$ cat config.mk
export PLATFORM = ihp-sg13g2
export DESIGN_NAME = mod_count_monitor
export DESIGN_NICKNAME = d
export VERILOG_FILES = /design/src/rtl/mod_mon_pkg.sv /design/src/rtl/cnt_sync_filter.sv /design/src/rtl/mod_count_monitor.sv
export SDC_FILE = /design/constraint.sdc
export NUM_CORES = 1
export LEC_CHECK = 0
export CORE_ASPECT_RATIO = 1.4
export CORE_MARGIN = 20
export CORE_UTILIZATION = 55
export CTS_BUF_LIST = sg13g2_buf_4 sg13g2_buf_8
export DETAILED_ROUTE_END_ITERATION = 12
export DONT_BUFFER_PORTS = 1
export PLACE_DENSITY = 0.78
export SYNTH_ARGS = -nofsm -noshare
export SYNTH_HDL_FRONTEND = slang
export SYNTH_SLANG_ARGS = --single-unit
$ cat constraint.sdc
create_clock -name clk -period 1.5 [get_ports clk]
set_input_delay 0.15 -clock clk [delete_from_list [all_inputs] [get_ports clk]]
set_output_delay 0.15 -clock clk [all_outputs]
set_load 0.01 [all_outputs]
$ cat src/rtl/mod_mon_pkg.sv
// Shared types and helpers for the mod-N counter monitor.
// Holds the FSM state encoding, default parameter values and the successor function.
package mod_mon_pkg;

    typedef enum logic [1:0] {
        IDLE  = 2'd0,
        ACQ   = 2'd1,
        TRACK = 2'd2,
        FAULT = 2'd3
    } mon_state_t;

    localparam int MOD_DEF    = 5;
    localparam int CW_DEF     = 3;
    localparam int STABLE_DEF = 2;

    // Expected successor of a count in a modulo-`modulus` sequence.
    function automatic int unsigned next_count(input int unsigned v, input int unsigned modulus);
        return (v + 1) % modulus;
    endfunction

endpackage

$ cat src/rtl/cnt_sync_filter.sv
// Two-flop resynchroniser for the ripple counter bus followed by a stability filter.
// A value is accepted (acc_stb for one cycle) once s2 has shown it for STABLE_CYC edges.
module cnt_sync_filter #(
    parameter int CW         = 3,
    parameter int STABLE_CYC = 2
) (
    input  logic          clk,
    input  logic          rst,
    input  logic [CW-1:0] count_in,
    output logic [CW-1:0] acc_val,
    output logic          acc_stb
);

    logic [CW-1:0] s1_reg;
    logic [CW-1:0] s2_reg;
    logic [1:0]    vld_reg;
    logic [CW-1:0] cand_reg;
    logic [3:0]    run_reg;
    logic          same;

    assign same    = (s2_reg == cand_reg);
    assign acc_val = s2_reg;

    // vld_reg keeps the reset contents of s1/s2 from being counted as real samples.
    always_comb begin
        acc_stb = 1'b0;
        if (vld_reg[1]) begin
            if (same) begin
                acc_stb = (run_reg == 4'(STABLE_CYC - 1));
            end else begin
                acc_stb = (STABLE_CYC == 1);
            end
        end
    end

    always_ff @(posedge clk or negedge rst) begin
        if (!rst) begin
            s1_reg   <= '0;
            s2_reg   <= '0;
            vld_reg  <= '0;
            cand_reg <= '0;
            run_reg  <= '0;
        end else begin
            s1_reg  <= count_in;
            s2_reg  <= s1_reg;
            vld_reg <= {vld_reg[0], 1'b1};
            if (vld_reg[1]) begin
                if (same) begin
                    // Saturating run length: a long-held value fires only once.
                    if (run_reg != 4'(STABLE_CYC)) begin
                        run_reg <= run_reg + 4'd1;
                    end
                end else begin
                    cand_reg <= s2_reg;
                    run_reg  <= 4'd1;
                end
            end
        end
    end

endmodule

$ cat src/rtl/mod_count_monitor.sv
// Monitor for a ripple-clocked mod-N counter: tracks the filtered count, produces a clean
// one-hot phase and wrap tick, counts wraps and flags illegal or out-of-sequence counts.
module mod_count_monitor
    import mod_mon_pkg::*;
#(
    parameter int MOD        = MOD_DEF,
    parameter int CW         = CW_DEF,
    parameter int STABLE_CYC = STABLE_DEF,
    parameter int WRAP_W     = 8
) (
    input  logic              clk,
    input  logic              rst,
    input  logic              en,
    input  logic [CW-1:0]     count_in,
    input  logic              clr_stat,
    output logic [MOD-1:0]    phase,
    output logic              wrap_pulse,
    output logic [WRAP_W-1:0] wrap_cnt,
    output logic              locked,
    output logic              seq_err,
    output logic              illegal
);

    localparam int unsigned MOD_U = MOD;

    logic [CW-1:0]     acc_val;
    logic              acc_stb;
    logic [MOD-1:0]    val_onehot;
    logic              v_legal;
    logic              v_succ;
    logic              v_wrap;

    mon_state_t        state_reg,      state_next;
    logic [CW-1:0]     acc_reg,        acc_next;
    logic [MOD-1:0]    phase_reg,      phase_next;
    logic              wrap_pulse_reg, wrap_pulse_next;
    logic [WRAP_W-1:0] wrap_cnt_reg,   wrap_cnt_next;
    logic              seq_err_reg,    seq_err_next;
    logic              illegal_reg,    illegal_next;
    logic              seq_set;
    logic              ill_set;

    cnt_sync_filter #(
        .CW         (CW),
        .STABLE_CYC (STABLE_CYC)
    ) u_filter (
        .clk      (clk),
        .rst      (rst),
        .count_in (count_in),
        .acc_val  (acc_val),
        .acc_stb  (acc_stb)
    );

    for (genvar gi = 0; gi < MOD; gi++) begin : g_decode
        assign val_onehot[gi] = (acc_val == CW'(gi));
    end

    assign v_legal = (32'(acc_val) < MOD_U);
    assign v_succ  = (32'(acc_val) == next_count(32'(acc_reg), MOD_U));
    assign v_wrap  = (32'(acc_reg) == MOD_U - 1) && (acc_val == '0);

    always_comb begin
        state_next      = state_reg;
        acc_next        = acc_reg;
        phase_next      = phase_reg;
        wrap_pulse_next = 1'b0;
        seq_set         = 1'b0;
        ill_set         = 1'b0;

        if (!en) begin
            state_next = IDLE;
            phase_next = '0;
        end else begin
            case (state_reg)
                IDLE: begin
                    state_next = ACQ;
                    phase_next = '0;
                end
                // Acquisition and fault recovery both take the next legal value unchecked.
                ACQ, FAULT: begin
                    if (acc_stb) begin
                        if (v_legal) begin
                            acc_next   = acc_val;
                            phase_next = val_onehot;
                            state_next = TRACK;
                        end else begin
                            ill_set    = 1'b1;
                            phase_next = '0;
                            state_next = FAULT;
                        end
                    end
                end
                TRACK: begin
                    if (acc_stb && (acc_val != acc_reg)) begin
                        if (!v_legal) begin
                            ill_set    = 1'b1;
                            phase_next = '0;
                            state_next = FAULT;
                        end else if (v_succ) begin
                            acc_next        = acc_val;
                            phase_next      = val_onehot;
                            wrap_pulse_next = v_wrap;
                        end else begin
                            seq_set    = 1'b1;
                            phase_next = '0;
                            state_next = FAULT;
                        end
                    end
                end
                default: begin
                    state_next = IDLE;
                    phase_next = '0;
                end
            endcase
        end

        // Clear first, then apply this cycle's events so a coincident event survives.
        wrap_cnt_next = clr_stat ? '0 : wrap_cnt_reg;
        if (wrap_pulse_next) begin
            wrap_cnt_next = wrap_cnt_next + WRAP_W'(1);
        end
        seq_err_next = (seq_err_reg & ~clr_stat) | seq_set;
        illegal_next = (illegal_reg & ~clr_stat) | ill_set;
    end

    always_ff @(posedge clk or negedge rst) begin
        if (!rst) begin
            state_reg      <= IDLE;
            acc_reg        <= '0;
            phase_reg      <= '0;
            wrap_pulse_reg <= 1'b0;
            wrap_cnt_reg   <= '0;
            seq_err_reg    <= 1'b0;
            illegal_reg    <= 1'b0;
        end else begin
            state_reg      <= state_next;
            acc_reg        <= acc_next;
            phase_reg      <= phase_next;
            wrap_pulse_reg <= wrap_pulse_next;
            wrap_cnt_reg   <= wrap_cnt_next;
            seq_err_reg    <= seq_err_next;
            illegal_reg    <= illegal_next;
        end
    end

    assign phase      = phase_reg;
    assign wrap_pulse = wrap_pulse_reg;
    assign wrap_cnt   = wrap_cnt_reg;
    assign locked     = (state_reg == TRACK);
    assign seq_err    = seq_err_reg;
    assign illegal    = illegal_reg;

endmodule

[After elaboration in Yosys (flattened, before gate mapping)]
Cells that the tools add are included.
W data, S select, Z words.
Word-level totals
  flip-flop bits (word level): 36
  input port bits: 7
  output and inout bits: 17
  word-level logic and storage cells: 97
Operators by class
  add/sub/neg operators: 3
  divide/modulo/power cells: 1
  order comparisons: 1
  equality and inequality tests: 22
  multiplexer cells: 41
  bitwise logic cells: 6
  reduce and logical (&&, ||, !) cells: 11
Operators with widths (number)
  $eq A3 B32 Y1: 1
  $mod A32 B3 Y32 const B: 1
  $mux W5: 6
  $mux W1: 17
  $mux W8: 2
  $mux W3: 5
  $pmux W5 S3: 1
  $mux W2: 5
  $add A8 B1 Y8 const B: 1
  $mux W4: 2
  $reduce_and A7 Y1: 1
  $eq A3 B2 Y1 const B: 2
  $eq A3 B3 Y1 const B: 2
  $ne A2 B1 Y1 const B: 3
  $ne A2 B2 Y1 const B: 3
  $pmux W2 S3: 1
  $pmux W3 S2: 1
  $reduce_and A2 Y1: 3
  $add A3 B1 Y4 const B: 1
  $add A4 B1 Y4 const B: 1
  $eq A2 B2 Y1 const B: 2
  $eq A4 B1 Y1 const B: 1
  $ne A4 B2 Y1 const B: 1
  $ne A4 B4 Y1 const B: 1
  17 further kinds: 21

[Depth between registers and ports, before layout]
Gate-level depths: netlist of the first run.
  depth in word-level cells: 9
  mapped depth: 8
  mapped depth without buffers: 6

[Cells and area by module]
A second synthesis of the first run with hierarchy kept.
Second synthesis, totals
  cell total of the unflattened synthesis: 168
  area total of the unflattened synthesis: 3118.8 µm²
By module, submodules not included
  mod_count_monitor: instances 1, cells each 124, area each 2053.8 µm², seq. area each 1028.8 µm²
  cnt_sync_filter: instances 1, cells each 44, area each 1064.9 µm², seq. area each 734.8 µm²

[Worst setup path before layout of the first run]
No wires, ideal clock.
  kind: register -> register
  start point: register u_filter.s2_reg[1] (netlist: u_filter.acc_val[1])
  end point: register acc_reg[1]
  setup time: 0.119 ns
  arrival time: 1.231 ns
  data required time: 1.381 ns
  path slack: 0.150 ns
  cell stages (with the launch flop): 8
  path buffers: 1
  period minus slack after synthesis: 1.350 ns
  path through: dfrbpq_1 -> or2_1 -> buf_4 -> nor4_2 -> nor4_1 -> a221oi_1 -> nand4_1 -> mux2_1
Between the ends
  longest elaborated chain between the ends: 6
  elaborated cells on any way between the ends: 19
  classes of those cells: order compare (1); eq/ne (8); mux (8); reduce/logical (2)
RTL lines
  from (decl): RTL line cnt_sync_filter.sv:15  | logic [CW-1:0] s2_reg;
  from (signal assigned): RTL line cnt_sync_filter.sv:45  | s2_reg <= s1_reg;
  $eq A3 B3 Y1: RTL line cnt_sync_filter.sv:21  | assign same = (s2_reg == cand_reg);
  $mux W1: RTL line cnt_sync_filter.sv:28  | if (same) begin
  $mux W1: RTL line cnt_sync_filter.sv:27  | if (vld_reg[1]) begin
  $logic_and A1 B1 Y1: RTL line mod_count_monitor.sv:94  | if (acc_stb && (acc_val != acc_reg)) begin
  $ne A2 B1 Y1 (no line)
  $reduce_and A7 Y1 (no line)
  to (signal assigned): RTL line mod_count_monitor.sv:137  | acc_reg <= acc_next;
  to (decl): RTL line mod_count_monitor.sv:34  | logic [CW-1:0] acc_reg, acc_next;
Several ways; a longest one is shown, not always the timed one. The select of a mux whose other input is x is not followed.
A chain may end at the register's enable or synchronous reset.

[Worst setup path after layout of the first run]
  start point: register u_filter.s2_reg[0] (netlist: u_filter.acc_val[0])
  end point: register acc_reg[1]
Between the ends
  longest elaborated chain between the ends: 6
  elaborated cells on any way between the ends: 13
  classes of those cells: order compare (1); eq/ne (8); mux (2); reduce/logical (2)
RTL lines (RTL line)
  $eq A3 B3 Y1: cnt_sync_filter.sv:21
  $mux W1: cnt_sync_filter.sv:28
  $mux W1: cnt_sync_filter.sv:27
  $logic_and A1 B1 Y1: mod_count_monitor.sv:94
  $ne A2 B1 Y1 (no line)
  $reduce_and A7 Y1 (no line) *
Mark *: on every way between the ends. The rest lies on a longest branch, timed or not.

==> results.tsv, run 1 <==
stage	metric	value	unit
run_status	outcome	completed	
yosys	ys flop type	dfrbpq_1	
timing	max-fanout violation count	0	
die	starting density of the core	0.574	
yosys	Yosys top cell by area	dfrbpq_1	
yosys	sequential area share after synthesis	0.549	
grt	vias in the first global route	1332	
worst_setup_path	crit end category	register	
timing	setup total negative slack	0	ps
route	Pre-Repair DR Iteration Count	4	
clock_network	clk buf depth	2	
yosys	synth warn	1	
clock_network	CTS clk-pin slew, worst paths	40	ps
layout	commonest non-fill, non-tap cell in the layout	dfrbpq_1	
clock_network	CTS Buf Count	9	
route	DRC	0	
layout	share of layout cells above drive strength 1	0.0863	
grt	total grt overflow	0	
layout	highest-count cells in the layout ignoring fill and taps	dfrbpq_1, inv_1, nor2_1	
yosys	register bit total from synthesis	36	
job	Max-Cap Viols	0	
route	Metal2 WL	2.93	mm
yosys	top cell type's share of synthesized area	0.549	
worst_setup_path	CP Launch Type	register	
route	WL Metal3	1.98	mm
layout	Finished Layout Cells	197	
grt	initial antenna violation count	0	
route	Antenna Violating Nets Remaining	0	
grt	largest net degree at the start of global routing	37	
timing	Setup violations, final	0	
place	Routability Congestion	0.481	
power_and_ir_drop	Max VDD drop	0.00491	V
yosys	Synth Instances	175	
route	WL final	5.18	mm
timing	minimum clock period	1440	ps
timing	setup ws final	55.2	ps
timing	Slew @ Worst Pin	217	ps
die	floorplan row count	23	
yosys	Yosys cell types	29	
place	pre-CTS WS	48.5	ps
power_and_ir_drop	Leak Pwr	150	nW
worst_setup_path	critical path fanouts, max	7	
route	routed len/inst	26.3	µm
layout	ant diodes	0	
timing	Hold Fails Final Rpt	0	
timing	FMAX	692	MHz
route	Metal4 routed WL	261	µm
clock_network	H-tree lvl count	3	
power_and_ir_drop	PwrDens	590	nW/µm²
place	count of input and output buffers	0	
layout	Layout Nets	202	
grt	first-pass GRT wire length	8.40	mm
yosys	Syn Nets	182	
timing	Tcrit/Tclk final	0.963	
clock_network	TritonCTS clock tree	built	
worst_setup_path	critical path class	reg2reg	
die	core area	5590	µm²
layout	Synth-to-Final Area Change	7.57	%
route	vias per cell	6.72	
yosys	Synth Area per Inst	18.4	µm²
clock_network	clk root buf	buf_4	
yosys	area of the mapped netlist	3210	µm²
timing	Slew headroom	0.914	
place	number of cells after detailed placement	179	
yosys	Synth area leaders	dfrbpq_1, mux2_1, xnor2_1	
worst_setup_path	CP arrival	1550	ps
route	total number of vias	1323	
clock_network	# clock sinks	36	
die	n_taps	0	
timing	max-slew violation count	0	
route	Starting DRT DRC Count	90	
die	Ports	24	
die	die width	105	µm
worst_setup_path	worst path required time	1600	ps
die	die footprint	13600	µm²
grt	gr usage total	0.0572	
hold_path	worst hold path type	in2async	
place	HPWL after detailed placement	3.88	mm
timing	clock skew	3.31	ps
die	Die Ht	130	µm
clock_network	worst-skew pair later-pin latency	220	ps
layout	number of flip-flops in the largest register	8	
layout make-up:
class | count | area (µm²)
repair buffers | 16 | 158
clock inverters | 4 | 21.8
fillers | 289 | 2140
tie cells | 1 | 7.26
inverters | 9 | 49.0
clock buffers | 9 | 131
flip-flops and latches | 36 | 1760
multi-input cells | 122 | 1320
worst max-delay path: stages (launching register included):
cell,delay (ps)
dfrbpq_1,230
or2_1,200
nor4_2,210
nor4_1,100
a221oi_1,190
nand4_1,150
buf_2,120
mux2_1,130
power breakdown:
group          internal [mW]  switching, mW  total (mW)
registers               1.36         0.0445        1.40
logic                 0.0954          0.104       0.199
clock network          0.227          0.213       0.440
worst paths after layout:
path                                      from                  end  slack [ps]  cells after the start
min in group clk                      clr_stat              seq_err          60                      2
min reg2reg                u_filter.vld_reg[0]  u_filter.vld_reg[1]         190                      0
max reg2reg                u_filter.acc_val[0]           acc_reg[1]          60                      7
max                        u_filter.acc_val[0]           acc_reg[1]          60                      7
min                                        rst             phase[3]          30                      0
max in group asynchronous                  rst          wrap_cnt[7]        1450                      0
through the flow:
step | hold slack [ps] | utilization | instance area [µm²] | total power [mW]
2_1_floorplan | 182 | - | 3210 | 1.56
3_3_place_gp | 182 | 0.576 | 3220 | 1.59
3_5_place_dp | 182 | 0.576 | 3220 | 1.60
4_1_cts | 23.2 | 0.615 | 3440 | 2.05
5_1_grt | 1.99 | 0.618 | 3450 | 2.12
6_report | 26.1 | 0.618 | 3450 | 2.04
Yosys cell counts, types with 3 or more instances:
cell	n
nor2_1	13
nor2b_1	9
nand3_1	6
nand2_1	8
inv_1	9
buf_2	3
mux2_1	10
xor2_1	4
nand4_1	5
a21o_1	4
a21oi_1	6
and2_1	4
and3_2	3
nor3_1	7
or2_1	3
dfrbpq_1	36
o21ai_1	11
nand2b_1	6
xnor2_1	10
nor4_1	4
cells by family after synthesis:
group           Yosys count  share of synthesized area
xor+xnor                 14                     0.0633
compound gates           24                     0.0751
mux                      10                     0.0565
flops                    36                      0.549
other cells               1                    0.00226
buf+inv                  16                     0.0373
simple gates             74                      0.216
per-layer routing:
metal | GRT usage | up-vias | part of all wire
Metal4 | 0.00247 | 0 | 0.050
Metal2 | 0.159 | 602 | 0.57
Metal5 | 0 | - | 0
Metal3 | 0.0776 | 47 | 0.38
Metal1 | - | 674 | -
what timing repair did:
item	CTS	global route
endpoints found under the setup margin	0	7
hold endpoints to repair	8	0
setup buffers	0	1
hold buffers	4	0
gates resized for setup	0	2
No activity file was read; power rests on OpenSTA's default activity.
==> inputs of run 2 (changes only) <==
--- a/config.mk
+++ b/config.mk
@@ -11,7 +11,9 @@
 export CTS_BUF_LIST = sg13g2_buf_4 sg13g2_buf_8
 export DETAILED_ROUTE_END_ITERATION = 12
 export DONT_BUFFER_PORTS = 1
+export HOLD_SLACK_MARGIN = 0.1
 export PLACE_DENSITY = 0.78
+export SETUP_SLACK_MARGIN = 0.5
 export SYNTH_ARGS = -nofsm -noshare
 export SYNTH_HDL_FRONTEND = slang
 export SYNTH_SLANG_ARGS = --single-unit
==> run 2 against run 1 <==
The flow now finishes with violations (max-fanout violations, negative setup slack). Hold slack improved by 130 ps. Critical endpoint unchanged. Fmax is 9.2% lower. Register-to-register slack got worse by 150 ps. First-iteration DRC count up 99%. Sequential cell count unchanged. Clock power is 8.4% higher. Final cell count grew 35%. Non-clock buffer count grew 66.
==> results.tsv, run 2 (synthesis gave the netlist of run 1 again) <==
stage	metric	value	unit
layout	highest-count cells in the layout ignoring fill and taps	buf_1, dfrbpq_1, inv_1	
route	vias per cell	6.67	
timing	Slew @ Worst Pin	280	ps
route	DRC	0	
power_and_ir_drop	Final Power	2.29	mW
clock_network	worst-skew pair later-pin latency	230	ps
clock_network	clk root buf	buf_4	
die	core area	5590	µm²
timing	max-fanout violation count	1	
die	n_taps	0	
layout	Finished Layout Cells	266	
grt	vias in the first global route	1590	
worst_setup_path	CP arrival	1710	ps
worst_setup_path	Critical Path, Cell by Cell	xnor2_1 -> and4_1 -> nor4_2 -> a221oi_1 -> nand4_1 -> buf_2 -> mux2_1	
route	Metal4 routed WL	1.14	mm
route	Metal2 WL	3.96	mm
power_and_ir_drop	Net Sw Frac	0.214	
run_status	failing checks	max-fanout violations, negative setup slack	
timing	setup ws final	-90.3	ps
grt	gr usage total	0.0715	
timing	Slew headroom	0.889	
timing	RSZ-0062 raised after global routing	yes	
hold_path	worst hold path type	in2reg	
worst_setup_path	critical path class	reg2reg	
timing	WHS	158	ps
job	Max-Cap Viols	0	
die	floorplan row count	23	
die	Die Ht	130	µm
timing	setup total negative slack	-332	ps
layout	commonest non-fill, non-tap cell in the layout	buf_1	
worst_setup_path	crit end category	register	
clock_network	clk buf depth	2	
clock_network	CTS Buf Count	9	
power_and_ir_drop	PwrDens	535	nW/µm²
place	Routability Congestion	0.477	
place	pre-CTS WS	67.9	ps
clock_network	H-tree lvl count	3	
worst_setup_path	worst r2r src	acc_reg[2]	
layout	Layout Nets	268	
route	total number of vias	1775	
die	starting density of the core	0.574	
die	die width	105	µm
grt	largest net degree at the start of global routing	37	
power_and_ir_drop	Int Pwr	1.80	mW
die	Ports	24	
worst_setup_path	worst path required time	1620	ps
power_and_ir_drop	Leak Pwr	122	nW
route	WL final	7.81	mm
route	WL Metal3	2.71	mm
grt	initial antenna violation count	0	
clock_network	TritonCTS clock tree	built	
timing	FMAX	629	MHz
place	HPWL after detailed placement	3.76	mm
timing	max-slew violation count	0	
worst_setup_path	CP Launch Point	acc_reg[2]	
timing	clock skew	11.1	ps
power_and_ir_drop	Max VDD drop	0.00424	V
route	Antenna Violating Nets Remaining	0	
place	count of input and output buffers	0	
worst_setup_path	Critical-path top delay cell	a221oi_1	
layout	ant diodes	0	
clock_network	CTS clk-pin slew, worst paths	50	ps
route	Pre-Repair DR Iteration Count	4	
power_and_ir_drop	Flop pwr share	0.615	
layout	number of flip-flops in the largest register	8	
route	Starting DRT DRC Count	179	
layout	Synth-to-Final Area Change	33.0	%
timing	Hold Fails Final Rpt	0	
power_and_ir_drop	combinational share of power	0.176	
worst_setup_path	critical path fanouts, max	7	
die	die footprint	13600	µm²
worst_setup_path	slowest stage delay, CP	270	ps
timing	minimum clock period	1590	ps
run_status	outcome	complete, but fails checks	
grt	total grt overflow	0	
layout	share of layout cells above drive strength 1	0.229	
timing	Setup violations, final	6	
power_and_ir_drop	share of power burned in the clock network	0.209	
timing	Tcrit/Tclk final	1.06	
clock_network	# clock sinks	36	
power_and_ir_drop	Net Sw Power	488	µW
worst_setup_path	CP Launch Type	register	
layout	Fill cells	191	
route	routed len/inst	29.4	µm
grt	first-pass GRT wire length	10.5	mm
place	number of cells after detailed placement	176	
hold_path	hold_sp	clr_stat	
==> run 2: repair_timing <==
action	in CTS	in global routing
pin swaps	16	14
hold buffers	5	2
setup buffers	46	20
gates resized for setup	18	21
gates cloned	0	0
hold endpoints to repair	51	36
endpoints found under the setup margin	22	22
==> run 2: final timing paths <==
| check | to | slack, ps | cells after the start |
|---|---|---|---|
| min in group asynchronous | state_reg[1] | 580 | 2 |
| setup / recovery | acc_reg[1] | -90 | 7 |
| max in group asynchronous | wrap_pulse | 880 | 2 |
| setup reg to reg | acc_reg[1] | -90 | 7 |
| hold reg to reg | u_filter.acc_val[1] | 190 | 0 |
| hold / removal | wrap_cnt[0] | 160 | 2 |
==> run 2: layout make-up <==
class,instances,area (µm²),share of cell area
Clock buffer,9,131,0.0306
Clock inverter,7,38.1,0.00892
Inverter,9,52.6,0.0123
Multi-Input combinational cell,122,1410,0.331
Sequential cell,36,1780,0.416
Tie cell,1,7.26,0.00170
Timing Repair Buffer,82,855,0.200
==> run 2: per-stage QoR <==
step	util	cell area (µm²)
4_1_cts	0.701	3920
6_report	0.764	4270
3_3_place_gp	0.579	3240
5_1_grt	0.764	4270
3_5_place_dp	0.579	3240
2_1_floorplan	-	3270
==> run 2: routing by layer <==
metal	vias to the layer above	share of wire	global-route usage
Metal1	809	-	-
Metal5	-	0	0
Metal2	804	0.51	0.201
Metal3	162	0.35	0.0886
Metal4	0	0.15	0.0124
==> run 2: power groups by stage <==
stage	Sequential, mW	Combinational (mW)	Clock, mW
final	1.41	0.403	0.477
after CTS	1.40	0.269	0.477
after global routing	1.41	0.424	0.515
after global placement	1.42	0.181	0
after floorplan	1.40	0.171	0
after detailed placement	1.42	0.187	0
==> run 2: critical path: cells and delay by family (launching register included) <==
| kind | cells | cell delay [ps] |
|---|---|---|
| compound gates | 1 | 270 |
| xor+xnor | 1 | 170 |
| buf+inv | 1 | 140 |
| flops | 1 | 240 |
| mux | 1 | 130 |
| simple gates | 3 | 520 |
